### config.mk
export PLATFORM = asap7
export DESIGN_NAME = reservation_station
export DESIGN_NICKNAME = d
export VERILOG_FILES = /design/src/rtl/reservation_station.sv
export SDC_FILE = /design/constraint.sdc
export NUM_CORES = 1
export LEC_CHECK = 0
export ABC_AREA = 1
export BUFFER_PORTS_ARGS = -buffer_cell BUFx2_ASAP7_75t_R
export CAP_MARGIN = 20
export CORE_ASPECT_RATIO = 0.6
export CORE_MARGIN = 1
export CORE_UTILIZATION = 60
export CORNER = BC
export DETAILED_ROUTE_END_ITERATION = 16
export GPL_TIMING_DRIVEN = 0
export HOLD_SLACK_MARGIN = 10.0
export PLACE_DENSITY_LB_ADDON = 0.25
export SYNTH_ARGS = -nofsm -noshare
export SYNTH_HDL_FRONTEND = slang
export SYNTH_SLANG_ARGS = --single-unit
### constraint.sdc
# times in ps, capacitances in fF
create_clock -name clock -period 820 [get_ports clock]
set_clock_uncertainty 20 [all_clocks]
set_input_delay 41 -clock clock [delete_from_list [all_inputs] [get_ports clock]]
set_output_delay 41 -clock clock [all_outputs]
set_load 2 [all_outputs]
### src/rtl/reservation_station.sv
// Tomasulo reservation station feeding a single functional unit.
// Entries live in a collapsing queue (index 0 = oldest). Missing operands are
// captured from the CDB; the oldest fully-ready entry is dispatched when the
// FU is free, never on two consecutive cycles.
//
// Handshakes: an issue is taken on a posedge where issue_valid && issue_ready;
// issue_ready depends only on registered occupancy, so a dispatch in the same
// cycle never frees a slot for that cycle's issue. fu_instr_valid is a
// one-cycle pulse with no back-pressure; fu_available gates it.
module reservation_station #(
  parameter int DEPTH = 4,
  parameter int TAGW  = 3,
  parameter int DW    = 16
) (
  input  logic                         clock,
  input  logic                         reset,
  input  logic                         issue_valid,
  output logic                         issue_ready,
  input  logic [DW-1:0]                issue_instr,
  input  logic [TAGW-1:0]              issue_tag,
  input  logic [DW-1:0]                issue_vj,
  input  logic [TAGW-1:0]              issue_qj,
  input  logic                         issue_qj_wait,
  input  logic [DW-1:0]                issue_vk,
  input  logic [TAGW-1:0]              issue_qk,
  input  logic                         issue_qk_wait,
  input  logic                         cdb_valid,
  input  logic [TAGW-1:0]              cdb_tag,
  input  logic [DW-1:0]                cdb_data,
  input  logic                         fu_available,
  output logic                         fu_instr_valid,
  output logic [DW-1:0]                fu_instruction,
  output logic [TAGW-1:0]              fu_tag,
  output logic [DW-1:0]                fu_reg2,
  output logic [DW-1:0]                fu_reg1,
  output logic [$clog2(DEPTH+1)-1:0]   occupancy
);
  localparam int OCCW = $clog2(DEPTH + 1);
  localparam int IDXW = (DEPTH > 1) ? $clog2(DEPTH) : 1;

  // Entry storage
  logic [DEPTH-1:0]  busy_q, busy_d, wj_q, wj_d, wk_q, wk_d;
  logic [DW-1:0]     instr_q [DEPTH];
  logic [DW-1:0]     instr_d [DEPTH];
  logic [TAGW-1:0]   tag_q   [DEPTH];
  logic [TAGW-1:0]   tag_d   [DEPTH];
  logic [DW-1:0]     vj_q    [DEPTH];
  logic [DW-1:0]     vj_d    [DEPTH];
  logic [TAGW-1:0]   qj_q    [DEPTH];
  logic [TAGW-1:0]   qj_d    [DEPTH];
  logic [DW-1:0]     vk_q    [DEPTH];
  logic [DW-1:0]     vk_d    [DEPTH];
  logic [TAGW-1:0]   qk_q    [DEPTH];
  logic [TAGW-1:0]   qk_d    [DEPTH];
  logic [OCCW-1:0]   occupancy_q, occupancy_d;

  // Output registers
  logic              fu_instr_valid_q, fu_instr_valid_d;
  logic [DW-1:0]     fu_instruction_q, fu_instruction_d;
  logic [TAGW-1:0]   fu_tag_q, fu_tag_d;
  logic [DW-1:0]     fu_reg2_q, fu_reg2_d;
  logic [DW-1:0]     fu_reg1_q, fu_reg1_d;

  // Post-snoop view of every entry, with one extra empty slot at the top so
  // the shift-down can read index i+1 without a bounds special case.
  logic [DEPTH:0]    sn_busy, sn_wj, sn_wk;
  logic [DW-1:0]     sn_instr [DEPTH+1];
  logic [TAGW-1:0]   sn_tag   [DEPTH+1];
  logic [DW-1:0]     sn_vj    [DEPTH+1];
  logic [TAGW-1:0]   sn_qj    [DEPTH+1];
  logic [DW-1:0]     sn_vk    [DEPTH+1];
  logic [TAGW-1:0]   sn_qk    [DEPTH+1];

  logic [DEPTH-1:0]  rdy;
  logic              any_rdy, dispatch, issue_acc;
  logic [IDXW-1:0]   sel;
  logic [OCCW-1:0]   wr_idx;
  logic [IDXW:0]     src;
  logic              iss_j_hit, iss_k_hit;

  assign issue_ready    = (occupancy_q < OCCW'(DEPTH));
  assign issue_acc      = issue_valid && issue_ready;
  assign occupancy      = occupancy_q;
  assign fu_instr_valid = fu_instr_valid_q;
  assign fu_instruction = fu_instruction_q;
  assign fu_tag         = fu_tag_q;
  assign fu_reg2        = fu_reg2_q;
  assign fu_reg1        = fu_reg1_q;

  // CDB snoop applied to every busy entry; j and k match independently
  always_comb begin
    sn_busy = '0;
    sn_wj   = '0;
    sn_wk   = '0;
    for (int i = 0; i <= DEPTH; i++) begin
      sn_instr[i] = '0;
      sn_tag[i]   = '0;
      sn_vj[i]    = '0;
      sn_qj[i]    = '0;
      sn_vk[i]    = '0;
      sn_qk[i]    = '0;
    end
    for (int i = 0; i < DEPTH; i++) begin
      sn_busy[i]  = busy_q[i];
      sn_instr[i] = instr_q[i];
      sn_tag[i]   = tag_q[i];
      sn_vj[i]    = vj_q[i];
      sn_qj[i]    = qj_q[i];
      sn_wj[i]    = wj_q[i];
      sn_vk[i]    = vk_q[i];
      sn_qk[i]    = qk_q[i];
      sn_wk[i]    = wk_q[i];
      if (busy_q[i] && wj_q[i] && cdb_valid && (qj_q[i] == cdb_tag)) begin
        sn_vj[i] = cdb_data;
        sn_wj[i] = 1'b0;
      end
      if (busy_q[i] && wk_q[i] && cdb_valid && (qk_q[i] == cdb_tag)) begin
        sn_vk[i] = cdb_data;
        sn_wk[i] = 1'b0;
      end
    end
  end

  // Oldest-ready selection uses start-of-cycle state only (no CDB forwarding)
  always_comb begin
    rdy     = busy_q & ~wj_q & ~wk_q;
    any_rdy = |rdy;
    sel     = '0;
    for (int i = DEPTH - 1; i >= 0; i--) begin
      if (rdy[i]) sel = IDXW'(i);
    end
    dispatch = fu_available && !fu_instr_valid_q && any_rdy;
  end

  // Collapse the queue over the dispatched slot, then append the issued entry
  always_comb begin
    busy_d = '0;
    wj_d   = '0;
    wk_d   = '0;
    instr_d = instr_q;
    tag_d   = tag_q;
    vj_d    = vj_q;
    qj_d    = qj_q;
    vk_d    = vk_q;
    qk_d    = qk_q;
    src     = '0;
    for (int i = 0; i < DEPTH; i++) begin
      src = (dispatch && (i >= int'(sel))) ? (IDXW+1)'(i + 1) : (IDXW+1)'(i);
      busy_d[i]  = sn_busy[src];
      instr_d[i] = sn_instr[src];
      tag_d[i]   = sn_tag[src];
      vj_d[i]    = sn_vj[src];
      qj_d[i]    = sn_qj[src];
      wj_d[i]    = sn_wj[src];
      vk_d[i]    = sn_vk[src];
      qk_d[i]    = sn_qk[src];
      wk_d[i]    = sn_wk[src];
    end
    iss_j_hit = issue_qj_wait && cdb_valid && (issue_qj == cdb_tag);
    iss_k_hit = issue_qk_wait && cdb_valid && (issue_qk == cdb_tag);
    wr_idx    = occupancy_q - OCCW'(dispatch);
    for (int i = 0; i < DEPTH; i++) begin
      if (issue_acc && (OCCW'(i) == wr_idx)) begin
        busy_d[i]  = 1'b1;
        instr_d[i] = issue_instr;
        tag_d[i]   = issue_tag;
        vj_d[i]    = iss_j_hit ? cdb_data : issue_vj;
        qj_d[i]    = issue_qj;
        wj_d[i]    = issue_qj_wait && !iss_j_hit;
        vk_d[i]    = iss_k_hit ? cdb_data : issue_vk;
        qk_d[i]    = issue_qk;
        wk_d[i]    = issue_qk_wait && !iss_k_hit;
      end
    end
    occupancy_d = occupancy_q + OCCW'(issue_acc) - OCCW'(dispatch);
  end

  // Dispatch outputs: pulse valid, hold data until the next dispatch
  always_comb begin
    fu_instr_valid_d = dispatch;
    fu_instruction_d = fu_instruction_q;
    fu_tag_d         = fu_tag_q;
    fu_reg2_d        = fu_reg2_q;
    fu_reg1_d        = fu_reg1_q;
    if (dispatch) begin
      fu_instruction_d = instr_q[sel];
      fu_tag_d         = tag_q[sel];
      fu_reg2_d        = vj_q[sel];
      fu_reg1_d        = vk_q[sel];
    end
  end

  // State registers with synchronous reset
  always_ff @(posedge clock) begin
    if (reset) begin
      busy_q           <= '0;
      wj_q             <= '0;
      wk_q             <= '0;
      for (int i = 0; i < DEPTH; i++) begin
        instr_q[i] <= '0;
        tag_q[i]   <= '0;
        vj_q[i]    <= '0;
        qj_q[i]    <= '0;
        vk_q[i]    <= '0;
        qk_q[i]    <= '0;
      end
      occupancy_q      <= '0;
      fu_instr_valid_q <= 1'b0;
      fu_instruction_q <= '0;
      fu_tag_q         <= '0;
      fu_reg2_q        <= '0;
      fu_reg1_q        <= '0;
    end else begin
      busy_q           <= busy_d;
      wj_q             <= wj_d;
      wk_q             <= wk_d;
      instr_q          <= instr_d;
      tag_q            <= tag_d;
      vj_q             <= vj_d;
      qj_q             <= qj_d;
      vk_q             <= vk_d;
      qk_q             <= qk_d;
      occupancy_q      <= occupancy_d;
      fu_instr_valid_q <= fu_instr_valid_d;
      fu_instruction_q <= fu_instruction_d;
      fu_tag_q         <= fu_tag_d;
      fu_reg2_q        <= fu_reg2_d;
      fu_reg1_q        <= fu_reg1_d;
    end
  end
endmodule

### asap7_excerpts/config.mk
# From asap7/config.mk (excerpt)
# A value set with ?= is a default, which the design's own settings replace.
export DONT_USE_CELLS          = *x1p*_ASAP7* *xp*_ASAP7*
export DONT_USE_CELLS          += SDF* ICG*
export MIN_ROUTING_LAYER       ?= M2
export MIN_CLK_ROUTING_LAYER   ?= M4
export MAX_ROUTING_LAYER       ?= M7
### asap7_excerpts/tech.lef
# From asap7/lef/asap7_tech_1x_201209.lef (excerpt)
LAYER M1
  TYPE ROUTING ;
  DIRECTION VERTICAL ;
  PITCH 0.036 ;
  WIDTH 0.018 ;
END M1
LAYER M2
  TYPE ROUTING ;
  DIRECTION HORIZONTAL ;
  WIDTH 0.018 ;
  PITCH 0.045 0.036 ;
END M2
LAYER M3
  TYPE ROUTING ;
  DIRECTION VERTICAL ;
  PITCH 0.036 ;
  WIDTH 0.018 ;
END M3
LAYER M4
  TYPE ROUTING ;
  DIRECTION HORIZONTAL ;
  PITCH 0.048 ;
  WIDTH 0.024 ;
END M4
LAYER M5
  TYPE ROUTING ;
  DIRECTION VERTICAL ;
  PITCH 0.048 ;
  WIDTH 0.024 ;
END M5
LAYER M6
  TYPE ROUTING ;
  DIRECTION HORIZONTAL ;
  PITCH 0.064 ;
  WIDTH 0.032 ;
END M6
LAYER M7
  TYPE ROUTING ;
  DIRECTION VERTICAL ;
  PITCH 0.064 ;
  WIDTH 0.032 ;
  TYPE ROUTING ;
  DIRECTION VERTICAL ;
END M7
# From asap7/lef/asap7sc7p5t_28_R_1x_220121a.lef (excerpt)
SITE asap7sc7p5t
  CLASS CORE ;
  SIZE 0.054 BY 0.270 ;
END asap7sc7p5t
### asap7_excerpts/setRC.tcl
# From asap7/setRC.tcl (excerpt)
# kohm/um and fF/um, for estimates until the routed wires are extracted.
set_layer_rc -layer M2 -resistance 4.62311E-02 -capacitance 1.84542E-01
set_layer_rc -layer M3 -resistance 3.63251E-02 -capacitance 1.53955E-01
set_layer_rc -layer M4 -resistance 2.03083E-02 -capacitance 1.89434E-01
set_layer_rc -layer M5 -resistance 1.93005E-02 -capacitance 1.71593E-01
set_layer_rc -layer M6 -resistance 1.18619E-02 -capacitance 1.76146E-01
set_layer_rc -layer M7 -resistance 1.25311E-02 -capacitance 1.47030E-01
set_wire_rc -signal -resistance 3.23151E-02 -capacitance 1.73323E-01
set_wire_rc -clock -resistance 5.13971E-02 -capacitance 1.44549E-01
### asap7_excerpts/cells.lib
/* Excerpt of the cell library that the flow read, with its values unchanged. Cells: for some kinds
   of gate, the type with the most instances after synthesis (run 1). Some cells of the worst setup
   path after synthesis (run 1) are included. Some of that path's arcs have their delay table, with
   only the index points near the path's slews and loads. All files have the units and conditions of
   the first. Other cells, attributes and tables are omitted. */
/* asap7/lib/NLDM/asap7sc7p5t_AO_RVT_FF_nldm_211120.lib.gz */
library (asap7sc7p5t_AO_RVT_FF_nldm_211120) {
  delay_model : table_lookup;
  capacitive_load_unit (1,ff);
  leakage_power_unit : "1pW";
  time_unit : "1ps";
  voltage_unit : "1V";
  nom_temperature : 0;
  nom_voltage : 0.77;
  operating_conditions (PVT_0P77V_0C) {
    process : 1;
    temperature : 0;
    voltage : 0.77;
  }
  cell (AOI21x1_ASAP7_75t_R) {
    area : 0.11664;
    leakage_power () {
      value : 80.7926;
    }
    pin (Y) {
      direction : output;
      function : "(!A1 * !B) + (!A2 * !B)";
    }
    pin (A1) {
      direction : input;
      capacitance : 1.23979;
      rise_capacitance : 1.22328;
      fall_capacitance : 1.23979;
    }
    pin (A2) {
      direction : input;
      capacitance : 1.08977;
      rise_capacitance : 1.08884;
      fall_capacitance : 1.08977;
    }
    pin (B) {
      direction : input;
      capacitance : 1.24162;
      rise_capacitance : 1.24162;
      fall_capacitance : 1.23913;
    }
  }
}
/* asap7/lib/NLDM/asap7sc7p5t_INVBUF_RVT_FF_nldm_220122.lib.gz */
library (asap7sc7p5t_INVBUF_RVT_FF_nldm_211120) {
  lu_table_template (delay_template_7x7_x1) {
    variable_1 : input_net_transition;
    variable_2 : total_output_net_capacitance;
  }
  cell (BUFx2_ASAP7_75t_R) {
    area : 0.0729;
    pin (Y) {
      direction : output;
      function : "A";
      timing () {
        related_pin : "A";
        timing_sense : positive_unate;
        timing_type : combinational;
        cell_rise (delay_template_7x7_x1) {
          index_1 ("20, 40");
          index_2 ("2.88, 5.76, 11.52");
          values ( \
            "19.4002, 23.4934, 31.2509", \
            "23.184, 27.2907, 35.1222" \
          );
        }
      }
    }
    pin (A) {
      direction : input;
      capacitance : 0.577042;
      rise_capacitance : 0.577042;
      fall_capacitance : 0.576706;
    }
  }
  cell (INVx1_ASAP7_75t_R) {
    area : 0.04374;
    leakage_power () {
      value : 32.6162;
    }
    pin (Y) {
      direction : output;
      function : "!A";
    }
    pin (A) {
      direction : input;
      capacitance : 0.683716;
      rise_capacitance : 0.683678;
      fall_capacitance : 0.683716;
    }
  }
}
/* asap7/lib/NLDM/asap7sc7p5t_OA_RVT_FF_nldm_211120.lib.gz */
library (asap7sc7p5t_OA_RVT_FF_nldm_211120) {
  lu_table_template (delay_template_7x7_x1) {
    variable_1 : input_net_transition;
    variable_2 : total_output_net_capacitance;
  }
  cell (OAI21x1_ASAP7_75t_R) {
    area : 0.11664;
    leakage_power () {
      value : 91.5746;
    }
    pin (Y) {
      direction : output;
      function : "(!A1 * !A2) + (!B)";
      timing () {
        related_pin : "A2";
        timing_sense : negative_unate;
        timing_type : combinational;
        cell_rise (delay_template_7x7_x1) {
          index_1 ("10, 20, 40");
          index_2 ("0.72, 1.44, 2.88");
          values ( \
            "8.79694, 10.7015, 14.4116", \
            "10.6223, 12.7978, 16.8088", \
            "13.2696, 15.9262, 20.5735" \
          );
        }
      }
    }
    pin (A1) {
      direction : input;
      capacitance : 1.23921;
      rise_capacitance : 1.23921;
      fall_capacitance : 1.22492;
    }
    pin (A2) {
      direction : input;
      capacitance : 1.07892;
      rise_capacitance : 1.07761;
      fall_capacitance : 1.07892;
    }
    pin (B) {
      direction : input;
      capacitance : 1.37889;
      rise_capacitance : 1.37827;
      fall_capacitance : 1.37889;
    }
  }
}
/* asap7/lib/NLDM/asap7sc7p5t_SIMPLE_RVT_FF_nldm_211120.lib.gz */
library (asap7sc7p5t_SIMPLE_RVT_FF_nldm_250407) {
  lu_table_template (delay_template_7x7) {
    variable_1 : input_net_transition;
    variable_2 : total_output_net_capacitance;
  }
  cell (NAND2x1_ASAP7_75t_R) {
    area : 0.08748;
    cell_leakage_power : 73.0228;
    leakage_power () {
      value : 73.0228;
    }
    pin (Y) {
      direction : output;
      function : "(!A) + (!B)";
    }
    pin (A) {
      direction : input;
      capacitance : 1.07898;
      rise_capacitance : 1.07898;
      fall_capacitance : 1.04531;
    }
    pin (B) {
      direction : input;
      capacitance : 1.08055;
      rise_capacitance : 1.07894;
      fall_capacitance : 1.08055;
    }
  }
  cell (NOR2x1_ASAP7_75t_R) {
    area : 0.08748;
    cell_leakage_power : 45.8729;
    leakage_power () {
      value : 45.8729;
    }
    pin (Y) {
      direction : output;
      function : "(!A * !B)";
      timing () {
        related_pin : "B";
        timing_sense : negative_unate;
        timing_type : combinational;
        cell_fall (delay_template_7x7) {
          index_1 ("10, 20, 40");
          index_2 ("1.44, 2.88");
          values ( \
            "9.07232, 12.5792", \
            "11.4265, 15.6103", \
            "14.5169, 20.0074" \
          );
        }
      }
    }
    pin (A) {
      direction : input;
      capacitance : 1.08944;
      rise_capacitance : 1.05275;
      fall_capacitance : 1.08944;
    }
    pin (B) {
      direction : input;
      capacitance : 1.10419;
      rise_capacitance : 1.10419;
      fall_capacitance : 1.10223;
    }
  }
}
/* asap7/lib/NLDM/asap7sc7p5t_SEQ_RVT_FF_nldm_220123.lib */
library (asap7sc7p5t_SEQ_RVT_FF_nldm_220123) {
  lu_table_template (delay_template_7x7) {
    variable_1 : input_net_transition;
    variable_2 : total_output_net_capacitance;
  }
  cell (DFFHQNx1_ASAP7_75t_R) {
    area : 0.2916;
    pin (QN) {
      direction : output;
      function : "IQN";
      timing () {
        related_pin : "CLK";
        timing_sense : non_unate;
        timing_type : rising_edge;
        cell_fall (delay_template_7x7) {
          index_1 ("5, 10, 20");
          index_2 ("2.88, 5.76");
          values ( \
            "41.5655, 50.4255", \
            "43.095, 51.954", \
            "45.8049, 54.6668" \
          );
        }
      }
    }
    pin (CLK) {
      direction : input;
      capacitance : 0.52201;
      rise_capacitance : 0.517449;
      fall_capacitance : 0.52201;
    }
    pin (D) {
      direction : input;
      capacitance : 0.62135;
      rise_capacitance : 0.62135;
      fall_capacitance : 0.619256;
    }
    ff (IQN,IQNN) {
      clocked_on : "CLK";
      next_state : "!D";
    }
  }
}
== Yosys cells after proc, flatten, opt, wreduce, memory -nomap -nowiden ==
Index checks and enable logic that the tools add are counted.
Storage, ports and cells
  input port bits: 83
  bits in registers: 295
  word-level logic and storage cells: 286
Cells by class
  multiplexer cells: 170
  add/sub/neg operators: 3
  reductions and logical operators: 45
  order comparisons: 13
  eq/ne operators: 13
  bitwise logic cells: 9
Operator list (count)
  $mux 16: 52
  $bmux 16 s3: 12
  $mux 3: 39
  $bmux 3 s3: 12
  $bmux 16 s2: 3
  $logic_and 1x1->1: 40
  $bmux 1 s3: 12
  $mux 1: 34
  $eq 3x3->1: 10
  $ge 4x4->1 const B: 4
  $mux 2: 5
  $and 4x4->4: 2
  $lt 2x4->1 const B: 2
  $not 2->4: 2
  $not 4->4: 2
  $bmux 3 s2: 1
  $eq 2x3->1 const A: 2
  $sub 3x1->3: 2
  $ge 1x2->1 const A: 2
  $lt 1x4->1 const B: 1
  $lt 3x4->1 const B: 1
  $not 1->4: 1
  $not 3->4: 1
  $reduce_or 4->1: 1
  other kinds (8): 10

== Longest topological paths before layout ==
Gate-level depths: netlist (run 1).
  depth in word-level cells: 15
  depth in mapped cells: 13
  depth with buffers taken out: 10

== Worst setup path after synthesis (run 1) ==
OpenSTA, ideal clock, no wires.
  path kind: reg2reg
  start point: register wk_q[1]
  end point: register occupancy_q[2], in the netlist occupancy[2]
  buffers on the path: 3
  setup time: 15.1 ps
  arrival: 251.4 ps
  required time: 784.9 ps
  path slack: 533.5 ps
  cell stages (with the launch flop): 14
  path through: DFFHQNx1 NAND2x1 NOR2x1 OAI21x1 BUFx3 NAND2x1 BUFx2 INVx1 BUFx2 NAND2x1 AOI21x1 FAx1 AOI21x1 OA21x2
On the way
  longest elaborated chain between the ends: 5
Ends and longest elaborated chain
  from (decl): RTL line 42  | logic [DEPTH-1:0] busy_q, busy_d, wj_q, wj_d, wk_q, wk_d;
  from (signal assigned): RTL line 216  | wk_q <= wk_d;
  $not 4->4: RTL line 126  | rdy = busy_q & ~wj_q & ~wk_q;
  $and 4x4->4: RTL line 126
  $reduce_or 4->1: RTL line 127  | any_rdy = |rdy;
  $logic_and 1x1->1: RTL line 132  | dispatch = fu_available && !fu_instr_valid_q && any_rdy;
  $sub 3x1->3: RTL line 175  | occupancy_d = occupancy_q + OCCW'(issue_acc) - OCCW'(dispatch);
  to (signal assigned): RTL line 223  | occupancy_q <= occupancy_d;
  to (decl): RTL line 55  | logic [OCCW-1:0] occupancy_q, occupancy_d;
Every way passes these cells.
A chain may end at the register's enable or synchronous reset.

== Worst setup path after layout (run 1) ==
  start point: register wk_q[1]
  end point: register instr_q[2] in the netlist's numbering
On the way
  longest elaborated chain between the ends: 10
  elaborated cells on any way between the ends: 13
  classes of those cells: 1 x add/sub; 1 x eq/ne; 5 x mux; 3 x bitwise; 3 x reduce/logical
Ends and longest elaborated chain
  $not 4->4 (*): RTL line 126
  $and 4x4->4 (*): RTL line 126
  $reduce_or 4->1 (*): RTL line 127
  $logic_and 1x1->1 (*): RTL line 132
  $mux 3: RTL line 148  | src = (dispatch && (i >= int'(sel))) ? (IDXW+1)'(i + 1) : (IDXW+1)'(i);
  $not 3->4 (implied by the code): RTL line 150  | instr_d[i] = sn_instr[src];
  $bmux 16 s3: RTL line 150
  $mux 16 (implied by the code) (2 in a row): RTL line 150
  $mux 16 (*): RTL line 163  | if (issue_acc && (OCCW'(i) == wr_idx)) begin
  to (signal assigned): RTL line 217  | instr_q <= instr_d;
  to (decl): RTL line 43  | logic [DW-1:0] instr_q [DEPTH];
Mark *: on every way between the ends. The rest lies on a longest branch, timed or not. The select of a mux whose other input is x is not followed.

== Use of the excerpt's cells after synthesis (run 1) ==
Instances and area
  INVx1: count 324, area 14.172 µm²
  OAI21x1: count 317, area 36.975 µm²
  NOR2x1: count 313, area 27.381 µm²
  AOI21x1: count 303, area 35.342 µm²
  NAND2x1: count 297, area 25.982 µm²
  DFFHQNx1: count 295, area 86.022 µm²
  BUFx2: count 193, area 14.070 µm²
  other types (23): count 674, area 67.185 µm²
  total: count 2716, area 307.128 µm²

== Worst setup path after synthesis (run 1), arc by arc ==
OpenSTA, ideal clock, no wires.
Launch
  path kind: reg2reg
  clock arrival at the launching flip-flop: 0.0 ps
Arcs
  DFFHQNx1: pins CLK -> QN, transitions rise -> fall, input slew 0.0 ps, fanout 4, load capacitance 4.16 fF, arc delay 44.0 ps
  NAND2x1: pins A -> Y, transitions fall -> rise, input slew 30.7 ps, fanout 1, load capacitance 1.10 fF, arc delay 16.0 ps
  NOR2x1: pins B -> Y, transitions rise -> fall, input slew 17.2 ps, fanout 2, load capacitance 1.73 fF, arc delay 11.6 ps
  OAI21x1: pins A2 -> Y, transitions fall -> rise, input slew 18.3 ps, fanout 1, load capacitance 0.69 fF, arc delay 10.2 ps
  BUFx3: pins A -> Y, transitions rise -> rise, input slew 12.9 ps, fanout 8, load capacitance 6.72 fF, arc delay 19.3 ps
  NAND2x1: pins A -> Y, transitions rise -> fall, input slew 16.6 ps, fanout 2, load capacitance 1.82 fF, arc delay 9.9 ps
  BUFx2: pins A -> Y, transitions fall -> fall, input slew 15.8 ps, fanout 10, load capacitance 6.54 fF, arc delay 23.8 ps
  INVx1: pins A -> Y, transitions fall -> rise, input slew 19.2 ps, fanout 7, load capacitance 4.13 fF, arc delay 19.1 ps
  BUFx2: pins A -> Y, transitions rise -> rise, input slew 28.0 ps, fanout 10, load capacitance 6.66 fF, arc delay 26.2 ps
  NAND2x1: pins B -> Y, transitions rise -> fall, input slew 23.0 ps, fanout 1, load capacitance 1.09 fF, arc delay 9.1 ps
  AOI21x1: pins A2 -> Y, transitions fall -> rise, input slew 11.7 ps, fanout 1, load capacitance 2.24 fF, arc delay 13.1 ps
  FAx1: pins B -> CON, transitions rise -> fall, input slew 22.5 ps, fanout 2, load capacitance 1.86 fF, arc delay 21.9 ps
  AOI21x1: pins A1 -> Y, transitions fall -> rise, input slew 32.0 ps, fanout 1, load capacitance 0.64 fF, arc delay 10.5 ps
  OA21x2: pins B -> Y, transitions rise -> rise, input slew 15.4 ps, fanout 1, load capacitance 0.62 fF, arc delay 16.7 ps
End of the path
  arrival: 251.4 ps
  required time: 784.9 ps
  path slack: 533.5 ps

==> results.ini, run 1 <==
[sta]
slew_headroom_pct=69.9
slew_viol_final=0
worst_pin_slew_ps=96.5
setup_viol_count_final=0
worst_hold_slack_ps=8.91
timing.final.crit_share_pct=46.8
fmax_mhz=2600
min_period_ps=384
tns_ps=0
hold_violations=0
rsz0062_at_grt=false

[worst_setup_path]
critPathMaxFanout=10
r2r_cells=15
reg2reg_slack_ps=436
cp.required_ps=863
crit_arrival_ps=427
end_kind=flop
crit_end=instr_q[2]$_SDFFE_PP0P_
criticalPathCategory=flop to flop
worstSetupStartpointType=flop
timing.rr.start=wk_q[1]$_SDFF_PP0_
crit_start=wk_q[1]$_SDFF_PP0_
r2r-end=instr_q[2]$_SDFFE_PP0P_

[min_path]
hold_path_class=input port to flop
min-delay-start=issue_instr[3]
hold_depth=6

[drt]
drt_first_pass_iters=4
m2Wirelength_um=3210
vias=26900
route.m4.wl_um=2060
dr.first_iter.drc_count=419
wire_per_inst_um=2.93
ant_nets=0
routed_wl_um=9660
via_per_inst=8.18
m3_length_um=4080
drcViolationCount=0

[synth]
synth-main-ff-cell=DFFHQNx1
synth_area_um2=307
postSynthCellCount=2716
yosysMostFrequentCell=INVx1
synthesis.nets=2800
ys_types=30
yosys-top-cells-count=324 x INVx1, 317 x OAI21x1, 313 x NOR2x1
yosysTopAreaCellShare_pct=28.0
yosys.area.top_type=DFFHQNx1
ys_ff_latch=295
yosys_warnings=1
yosysSeqAreaShare_pct=28.0
postSynthAreaPerCell_um2=0.113
synth_area_leaders=DFFHQNx1 28%, OAI21x1 12%, AOI21x1 12%, NOR2x1 8.9%, NAND2x1 8.5%
synthArstFlopShare_pct=0

[pwr]
seq_power_share_pct=29.1
p_comb_share_pct=57.2
p_switching_mw=1.41
power_leakage_nw=224
peakVddDrop_mv=3.39
power_density_mw_per_mm2=8860
pwr-share-clk_pct=13.7
p_sw_share_pct=46.0
internal_power_mw=1.66

[place]
port-buffer-count=120
place_congestion=0.688
place_hpwl_um=7050

[clocking]
cts_tree=done
clock-root-buffer=BUFx8
cts_num_sinks=295
clk_pin_slew_ps=19
cts_resized=0
clock_latency_ps=70
htree_levels=1
numCtsBuffers=16
cts.path.max_buffers=3

[global_routing]
grt_usage_pct=18.6
grt_max_degree=26
overflow=0
grt_pass1_vias=23900
grt_pass1_wl_um=13900

[layout]
n_fill_cell=2719
nNetsFinal=3208
area_delta_synth_final_pct=12.9
diodes=0
layout-drive-gt1-share_pct=29.2

[die]
die_x_um=31.2
fp.dieH_um=19.5
core-area_um2=504
fp-row-count=64
io_pins=139
start_util_pct=61.0
dieArea_um2=609

[status]
status=completed

[job]
cap_viol_max_count=0

## placed cells by master (no fill, tap or decap), types with 2 or more instances in the layout
cell type    n
XNOR2x2      7
BUFx6f       3
BUFx4        2
AOI22x1      3
DFFHQNx1   295
OR2x2       73
BUFx3       21
OA21x2     137
INVx1      324
AND2x2      35
XOR2x2      16
AOI21x1    303
NAND2x1    297
BUFx2      583
OA211x2      2
AO21x1     296
NAND2x2      3
AND3x1      17
INVx2        2
BUFx16f     14
BUFx4f       4
BUFx8        3
BUFx12       4
NAND3x1     48
INVx3        3
OAI21x1    317
NOR2x1     313
NOR2x2       2
## power groups by stage
| stage | Sequential [mW] | Combinational (mW) | Clock [mW] |
|---|---|---|---|
| 2_1_floorplan | 0.901 | 1.39 | 0 |
| 4_1_cts | 0.894 | 1.72 | 0.417 |
| 3_5_place_dp | 0.914 | 1.68 | 0 |
| 3_3_place_gp | 0.912 | 1.66 | 0 |
| 5_1_grt | 0.899 | 1.80 | 0.431 |
| 6_report | 0.893 | 1.76 | 0.421 |
## kinds of logic after synthesis
group,synth area share (%)
XOR/XNOR,1.20
AO/OA/AOI/OAI,36.9
buffers and inverters,10.1
adder cells (fa/ha/maj),0.0665
AND/OR/NAND/NOR,23.7
flip-flops,28.0
## worst max-delay path: stages, from the launching register on
cell and delay, ps:
DFFHQNx1 55, NAND2x1 19, NOR2x1 13, OAI21x1 11, BUFx3 21, AOI21x1 15, XOR2x2 27, BUFx6f 17
INVx5 14, NAND2x2 28, INVx2 28, BUFx3 30, NAND2x1 13, BUFx2 15, AOI21x1 7, BUFx2 16
## state kept, by name, summed over array words and instances, names as in the netlist
| name | count |
|---|---|
| instr_q | 64 |
| vj_q | 64 |
| vk_q | 64 |
| fu_instruction | 16 |
| fu_reg1 | 16 |
| fu_reg2 | 16 |
| qj_q | 12 |
| qk_q | 12 |
| sn_tag | 12 |
| busy_q | 4 |
| wj_q | 4 |
| wk_q | 4 |
| fu_tag | 3 |
| occupancy | 3 |
| fu_instr_valid | 1 |
## cell type report
cell class | instances | area (µm²) | share of cell area (%)
plain buffers | 221 | 16.8 | 4.84
clock buffers | 24 | 6.30 | 1.82
clock inverters | 3 | 0.219 | 0.0631
inverters | 327 | 14.4 | 4.15
multi-input cells | 1873 | 190 | 54.8
flip-flops and latches | 295 | 86.0 | 24.8
well taps | 161 | 4.69 | 1.35
repair buffers | 390 | 28.4 | 8.20
## timing repair
action | 4_1_cts | 5_1_grt
endpoints found under the hold margin | 236 | 1
setup buffers | 0 | 0
hold buffers | 269 | 1
## worst min-delay path by stage
| stage | to | slack [ps] |
|---|---|---|
| 5_1_grt | vk_q[62]$_SDFF_PP0_ | 10 |
| 6_report | instr_q[19]$_SDFFE_PP0P_ | 9 |
| 3_3_place_gp | fu_reg1[6]$_SDFFE_PP0P_ | 25 |
| 2_1_floorplan | fu_reg2[12]$_SDFFE_PP0P_ | 24 |
| 4_1_cts | instr_q[49]$_SDFFE_PP0P_ | 10 |
| 3_5_place_dp | fu_reg2[1]$_SDFFE_PP0P_ | 25 |
## stage by stage
step / area [µm²] / setup WS [ps] / utilization, % / std cells / total power, mW
2_1_floorplan: 307 / 533 / - / 2716 / 2.29
3_3_place_gp: 321 / 478 / 63.6 / 2997 / 2.57
3_5_place_dp: 321 / 474 / 63.6 / 2997 / 2.59
4_1_cts: 347 / 459 / 68.8 / 3293 / 3.03
5_1_grt: 347 / 438 / 68.8 / 3294 / 3.13
6_report: 347 / 436 / 68.8 / 3294 / 3.07
## layer usage
metal  share of wire (%)  global-route usage (%)  vias to the layer above
M6                  0.21                   0.134                        4
M4                    21                    10.9                      326
M2                    33                    44.1                    14200
M1                     -                       -                     9556
M7                 0.021                  0.0184                        -
M3                    42                    33.5                     2868
M5                   2.9                    3.01                       24
(Power assumes the default switching activity.)
==> run 2, diff against run 1 <==
- ABC_AREA: 1 -> 0
- CORE_UTILIZATION: 60 -> 56
- clock period: 820 -> 310 ps (I/O delays scaled with it)
==> run 2 against run 1 <==
  * The run now ends with setup timing unresolved
  * Sequential power grew to 3.1 times the previous value
  * Highest routed layer is now M6
  * Wire length is 3.1% higher
  * Critical endpoint is now vj_q[56]$_SDFF_PP0_
  * Synthesized cell count is 16% lower
  * Core utilization is 1.9 points lower
  * Combinational power grew to 2.9 times the previous value
==> results.ini, run 2 <==
[global_routing]
m2_usage_pct=44.7
grt_pass1_vias=23800
grt_pass1_wl_um=14100
grt_max_degree=28
grt_usage_pct=19.0
grt_use_m3_pct=32.1
grtUsagem4_pct=13.9
overflow=0
top_usage_layer=M2

[sta]
rsz0062_at_grt=false
hold_violations=0
slew_viol_final=0
slew_headroom_pct=79.3
worst_hold_slack_ps=11.0
setup_viol_count_final=3
min_period_ps=314
fin_ws_ps=-3.61
fmax_mhz=3190
worst_pin_slew_ps=66.2
timing.final.crit_share_pct=101

[clocking]
htree_levels=1
clk_pin_slew_ps=18
cts_num_sinks=295
clock_latency_ps=69
cts.path.max_buffers=3
clock-root-buffer=BUFx8
numCtsBuffers=16
cts_tree=done

[die]
core-area_um2=501
io_pins=139
die_x_um=31.0
start_util_pct=56.5
dieArea_um2=602
fp-row-count=64
fp.dieH_um=19.4

[status]
failed_checks=setup timing
status=finished with violations

[layout]
n_fill_cell=2596
final_common_cell=BUFx2
stdcell_count=3029
nNetsFinal=2942
multiInputGateArea_um2=169
most-common-layout-cells=751 x BUFx2, 293 x DFFHQNx1, 200 x INVx1, 186 x AND2x2, 167 x OA21x2
top_regs=instr_q (64), vj_q (64), vk_q (64)
area_delta_synth_final_pct=18.5
regArea_um2=86.1
layout-drive-gt1-share_pct=49.5
diodes=0

[synth]
synth-main-ff-cell=DFFHQNx1
ys_ff_latch=295
yosysMostFrequentCell=DFFHQNx1
yosys_warnings=1
ys_types=40
yosysSeqAreaShare_pct=30.4
synth_fa_ha_area_share_pct=0.0721
synth_comb_area_leader=compound AO/OA/AOI/OAI gates
yosysTopAreaCellShare_pct=30.4
synth_compound_area_share_pct=35.8
postSynthCellCount=2281
synthesis.nets=2365
synth_xor_area_share_pct=2.41
yosys-top-cells-count=295 x DFFHQNx1, 203 x INVx1, 200 x BUFx2
synthArstFlopShare_pct=0
synth_area_um2=283
postSynthAreaPerCell_um2=0.124
synth_area_leaders=DFFHQNx1 30%, AOI21x1 6.7%, AO221x1 6.1%, OA21x2 6.0%, AND2x2 5.7%
yosys.area_share.simple_pct=21.3
yosys.area.top_type=DFFHQNx1

[worst_setup_path]
critPathMaxStageDelay_ps=52
reg2reg_slack_ps=-4
slowest_stage=DFFHQNx2
criticalPathCategory=flop to flop
r2r-end=vj_q[56]$_SDFF_PP0_
cp_cell_sequence=INVx1 > AO32x1 > BUFx3 > OA21x2 > BUFx6f > OAI21x1 > OA21x2 > BUFx2 > AO32x1 > BUFx2
critPathTopFamily=compound AO/OA/AOI/OAI gates
critPathMaxFanout=10
r2r_cells=10
cp.buffers_inverters=5
worstSetupStartpointType=flop
end_kind=flop
cp.depth=10
crit_end=vj_q[56]$_SDFF_PP0_
crit_arrival_ps=351
crit_start=busy_q[3]$_SDFF_PP0_
cp.required_ps=348
timing.rr.start=busy_q[3]$_SDFF_PP0_

[min_path]
hold_path_class=input port to flop

[drt]
vias=27300
via_per_inst=9.03
ant_nets=0
drcViolationCount=0
drt_first_pass_iters=5
wire_per_inst_um=3.29
dr.first_iter.drc_count=784
routed_wl_um=9960

[job]
cap_viol_max_count=0

[pwr]
power_leakage_nw=220
p_switching_mw=3.71
peakVddDrop_mv=9.83
seq_power_share_pct=30.7
internal_power_mw=5.34
power_density_mw_per_mm2=27000
pwr-share-clk_pct=12.1
p_sw_share_pct=41.0
p_comb_share_pct=57.3

[place]
dp.cells=2579
place_hpwl_um=7090
place_congestion=0.678
port-buffer-count=137

run 2: worst min-delay path, cell delays in order:
cell	delay (ps)
BUFx2	10
BUFx2	12
BUFx2	13
BUFx2	22
AO221x1	21
AO32x1	18
run 2: per-layer routing:
layer | part of all wire (%) | routed length [µm] | vias to the layer above
M1 | - | - | 9355
M2 | 31 | 3120 | 14000
M3 | 40 | 3990 | 3536
M4 | 25 | 2510 | 396
M5 | 3.2 | 315 | 28
M6 | 0.26 | 26 | 0
M7 | 0 | 0 | -
run 2: timing repair:
action | in CTS | in global routing
gates resized for setup | 4 | 14
cloned | 0 | 0
endpoints found under the setup margin | 7 | 57
pin swaps | 0 | 3
hold buffers | 418 | 0
setup buffers | 0 | 5
endpoints found under the hold margin | 240 | 0
run 2: cells by family (layout without fill, tap and decap cells):
group,after synthesis,in the layout
simple gates,674,674
fa+ha+maj,1,1
compound gates,828,828
buf+inv,441,1028
flops,295,295
xor+xnor,42,42
run 2: layout make-up:
class / instances / share of cell area [%]
tap: 161 / 1.40
clock inverter: 7 / 0.178
sequential: 295 / 25.7
timing repair buffer: 560 / 12.2
multi-input combinational: 1545 / 50.4
inverter: 203 / 2.66
clock buffer: 21 / 1.72
buffer: 237 / 5.82
run 2: worst min-delay path by stage:
stage                               from                       to  slack (ps)  depth (start not counted)
final                       cdb_data[13]      vk_q[61]$_SDFF_PP0_          11                          6
after floorplan           issue_instr[0]  instr_q[0]$_SDFFE_PP0P_         0.7                          2
after global placement    issue_instr[5]  instr_q[5]$_SDFFE_PP0P_          17                          3
after CTS                    cdb_data[8]      vk_q[56]$_SDFF_PP0_          10                          6
after global routing         cdb_data[8]      vk_q[56]$_SDFF_PP0_          11                          6
after detailed placement  issue_instr[5]  instr_q[5]$_SDFFE_PP0P_          17                          3
run 2: power groups by stage:
stage          Sequential [mW]  Combinational (mW)  Clock (mW)
2_1_floorplan             2.74                4.00           0
3_3_place_gp              2.81                4.79           0
3_5_place_dp              2.82                4.84           0
4_1_cts                   2.76                5.02        1.08
5_1_grt                   2.79                5.27        1.11
6_report                  2.77                5.18        1.09
run 2: through the flow:
stage	total power, mW	instance area, µm²	setup TNS [ps]	utilization [%]	worst slack [ps]
2_1_floorplan	6.74	283	0	-	6.91
3_3_place_gp	7.60	298	-49.6	59.4	-35.9
3_5_place_dp	7.65	298	-81.4	59.4	-40.6
4_1_cts	8.86	335	0	66.8	2.75
5_1_grt	9.17	335	0	66.9	0.350
6_report	9.04	335	-4.19	66.9	-3.61
==> run 3, diff against run 2 <==
- ABC_AREA: 0 -> 1
- CORE_UTILIZATION: 56 -> 60
- clock period: 310 -> 380 ps (I/O delays scaled with it)
==> run 3 against run 2 <==
  * The flow still finishes with violations (setup timing)
  * Clock power down 16%
  * Worst hold slack better by 0.43 ps
  * Critical endpoint is now instr_q[2]$_SDFFE_PP0P_
  * Design area up 7.4%
==> results.ini, run 3 (synthesized netlist as in run 1, its figures left out) <==
[status]
status=finished with violations
failed_checks=setup timing

[drt]
dr.first_iter.drc_count=506
vias=28100
via_per_inst=8.08
drcViolationCount=0
routed_wl_um=10200
wire_per_inst_um=2.92
drt_first_pass_iters=4
ant_nets=0

[layout]
area_delta_synth_final_pct=17.3
final_core_util_pct=71.5
diodes=0
fin_area_um2=360
final_common_cell=BUFx2
top_regs=instr_q (64), vj_q (64), vk_q (64)
nNetsFinal=3393
most-common-layout-cells=768 x BUFx2, 324 x INVx1, 317 x OAI21x1, 313 x NOR2x1, 303 x AOI21x1
layout-drive-gt1-share_pct=33.2

[pwr]
peakVddDrop_mv=7.33
power_leakage_nw=233
power_density_mw_per_mm2=18600

[clocking]
cts_num_sinks=295
clk_pin_slew_ps=22
cts_tree=done
clock_latency_ps=68
htree_levels=1
cts.path.max_buffers=3
numCtsBuffers=16
clock-root-buffer=BUFx8

[place]
place_congestion=0.688
place_hpwl_um=7050
post-place-ws_ps=34.3
placed_area_um2=321
port-buffer-count=120

[global_routing]
grt_pass1_vias=25000
grt_pass1_wl_um=14500
grt_usage_pct=19.5
grt_max_degree=26
overflow=0

[sta]
min_period_ps=381
setup_viol_count_final=2
tns_ps=-0.978
rsz0062_at_grt=false
fmax_mhz=2620
worst_hold_slack_ps=11.4
slew_headroom_pct=70.0
fin_ws_ps=-0.962
worst_pin_slew_ps=96.0
hold_violations=0
slew_viol_final=0
timing.final.crit_share_pct=100

[die]
die_x_um=31.2
io_pins=139
dieArea_um2=609
fp-row-count=64
start_util_pct=61.0
fp.dieH_um=19.5
core-area_um2=504

[worst_setup_path]
timing.rr.start=wk_q[1]$_SDFF_PP0_
end_kind=flop
r2r_cells=15
critPathMaxStageDelay_ps=55
criticalPathCategory=flop to flop
critPathMaxFanout=10
crit_end=instr_q[2]$_SDFFE_PP0P_
crit_arrival_ps=424
worstSetupStartpointType=flop
cp_cell_sequence=NAND2x1 > NOR2x1 > OAI21x1 > BUFx3 > AOI21x1 > XOR2x2 > BUFx6f > INVx5 > NAND2x2 > INVx2 > BUFx3 > NAND2x1 > BUFx2 > AOI21x1 > BUFx2
crit_start=wk_q[1]$_SDFF_PP0_
reg2reg_slack_ps=-1
cp.required_ps=423
r2r-end=instr_q[2]$_SDFFE_PP0P_
slowest_stage=DFFHQNx2

[job]
cap_viol_max_count=0

[min_path]
hold_path_class=input port to flop

-- run 3: changes by cell type in the layout (fill, tap and decap cells not counted), moves of 48 or more --
cell and change:
AO221x1 -118, NOR2x1 +308, AO21x1 +226, AOI21x1 +140
AND2x2 -151, OAI21x1 +313, INVx1 +124, NAND3x1 +48
OA211x2 -128, AND3x1 -135, OR3x1 -146, NAND2x1 +202
AOI211x1 -82
-- run 3: area by class of cell --
cell class                      count  area, µm²
Sequential cell                   295       86.0
Inverter                          327       14.4
Tap cell                          161       4.69
Buffer                            221       16.8
Fill cell                        2595        144
Multi-Input combinational cell   1873        190
Clock buffer                       24       6.30
Timing Repair Buffer              575       41.9
Clock inverter                      3      0.219
-- run 3: critical path, delay by kind of cell (launching register included) --
family          cells  cell delay (ps)
flops               1               55
compound gates      3               33
simple gates        4               71
buf+inv             7              140
xor+xnor            1               27
-- run 3: metal layers --
layer	wire (µm)	global-route usage [%]	share of wire, %
M2	3270	45.1	32
M3	4260	35.0	42
M4	2260	12.5	22
M5	326	3.63	3.2
M6	30	0.134	0.30
M7	0	0.0184	0
-- run 3: where the power goes --
| group | leakage (nW) | internal [mW] | switching, mW |
|---|---|---|---|
| combinational | 178 | 1.42 | 2.45 |
| sequential | 48.4 | 1.74 | 0.187 |
| clock | 6.34 | 0.466 | 0.444 |
| total | 233 | 3.63 | 3.08 |
-- run 3: repair_timing --
| action | CTS | global route |
|---|---|---|
| setup endpoints to repair | 0 | 5 |
| hold endpoints to repair | 241 | 1 |
| hold buffers | 454 | 1 |
| gates resized for setup | 0 | 1 |
| setup buffers | 0 | 0 |
-- run 3: worst min path at each step --
stage	startpoint	endpoint	slack, ps	cells past startpoint
after CTS	issue_instr[9]	instr_q[25]$_SDFFE_PP0P_	10	8
after floorplan	issue_instr[10]	instr_q[10]$_SDFFE_PP0P_	4	2
after detailed placement	issue_instr[5]	instr_q[5]$_SDFFE_PP0P_	19	3
final	issue_instr[6]	instr_q[54]$_SDFFE_PP0P_	11	8
after global placement	issue_tag[0]	sn_tag[3]$_SDFFE_PP0P_	18	3
after global routing	issue_instr[8]	instr_q[24]$_SDFFE_PP0P_	12	8
-- run 3: stage by stage --
stage	total power [mW]	cells
floorplan	4.94	2716
global placement	5.56	2997
detailed placement	5.60	2997
CTS	6.60	3478
global route	6.82	3479
finish	6.71	3479
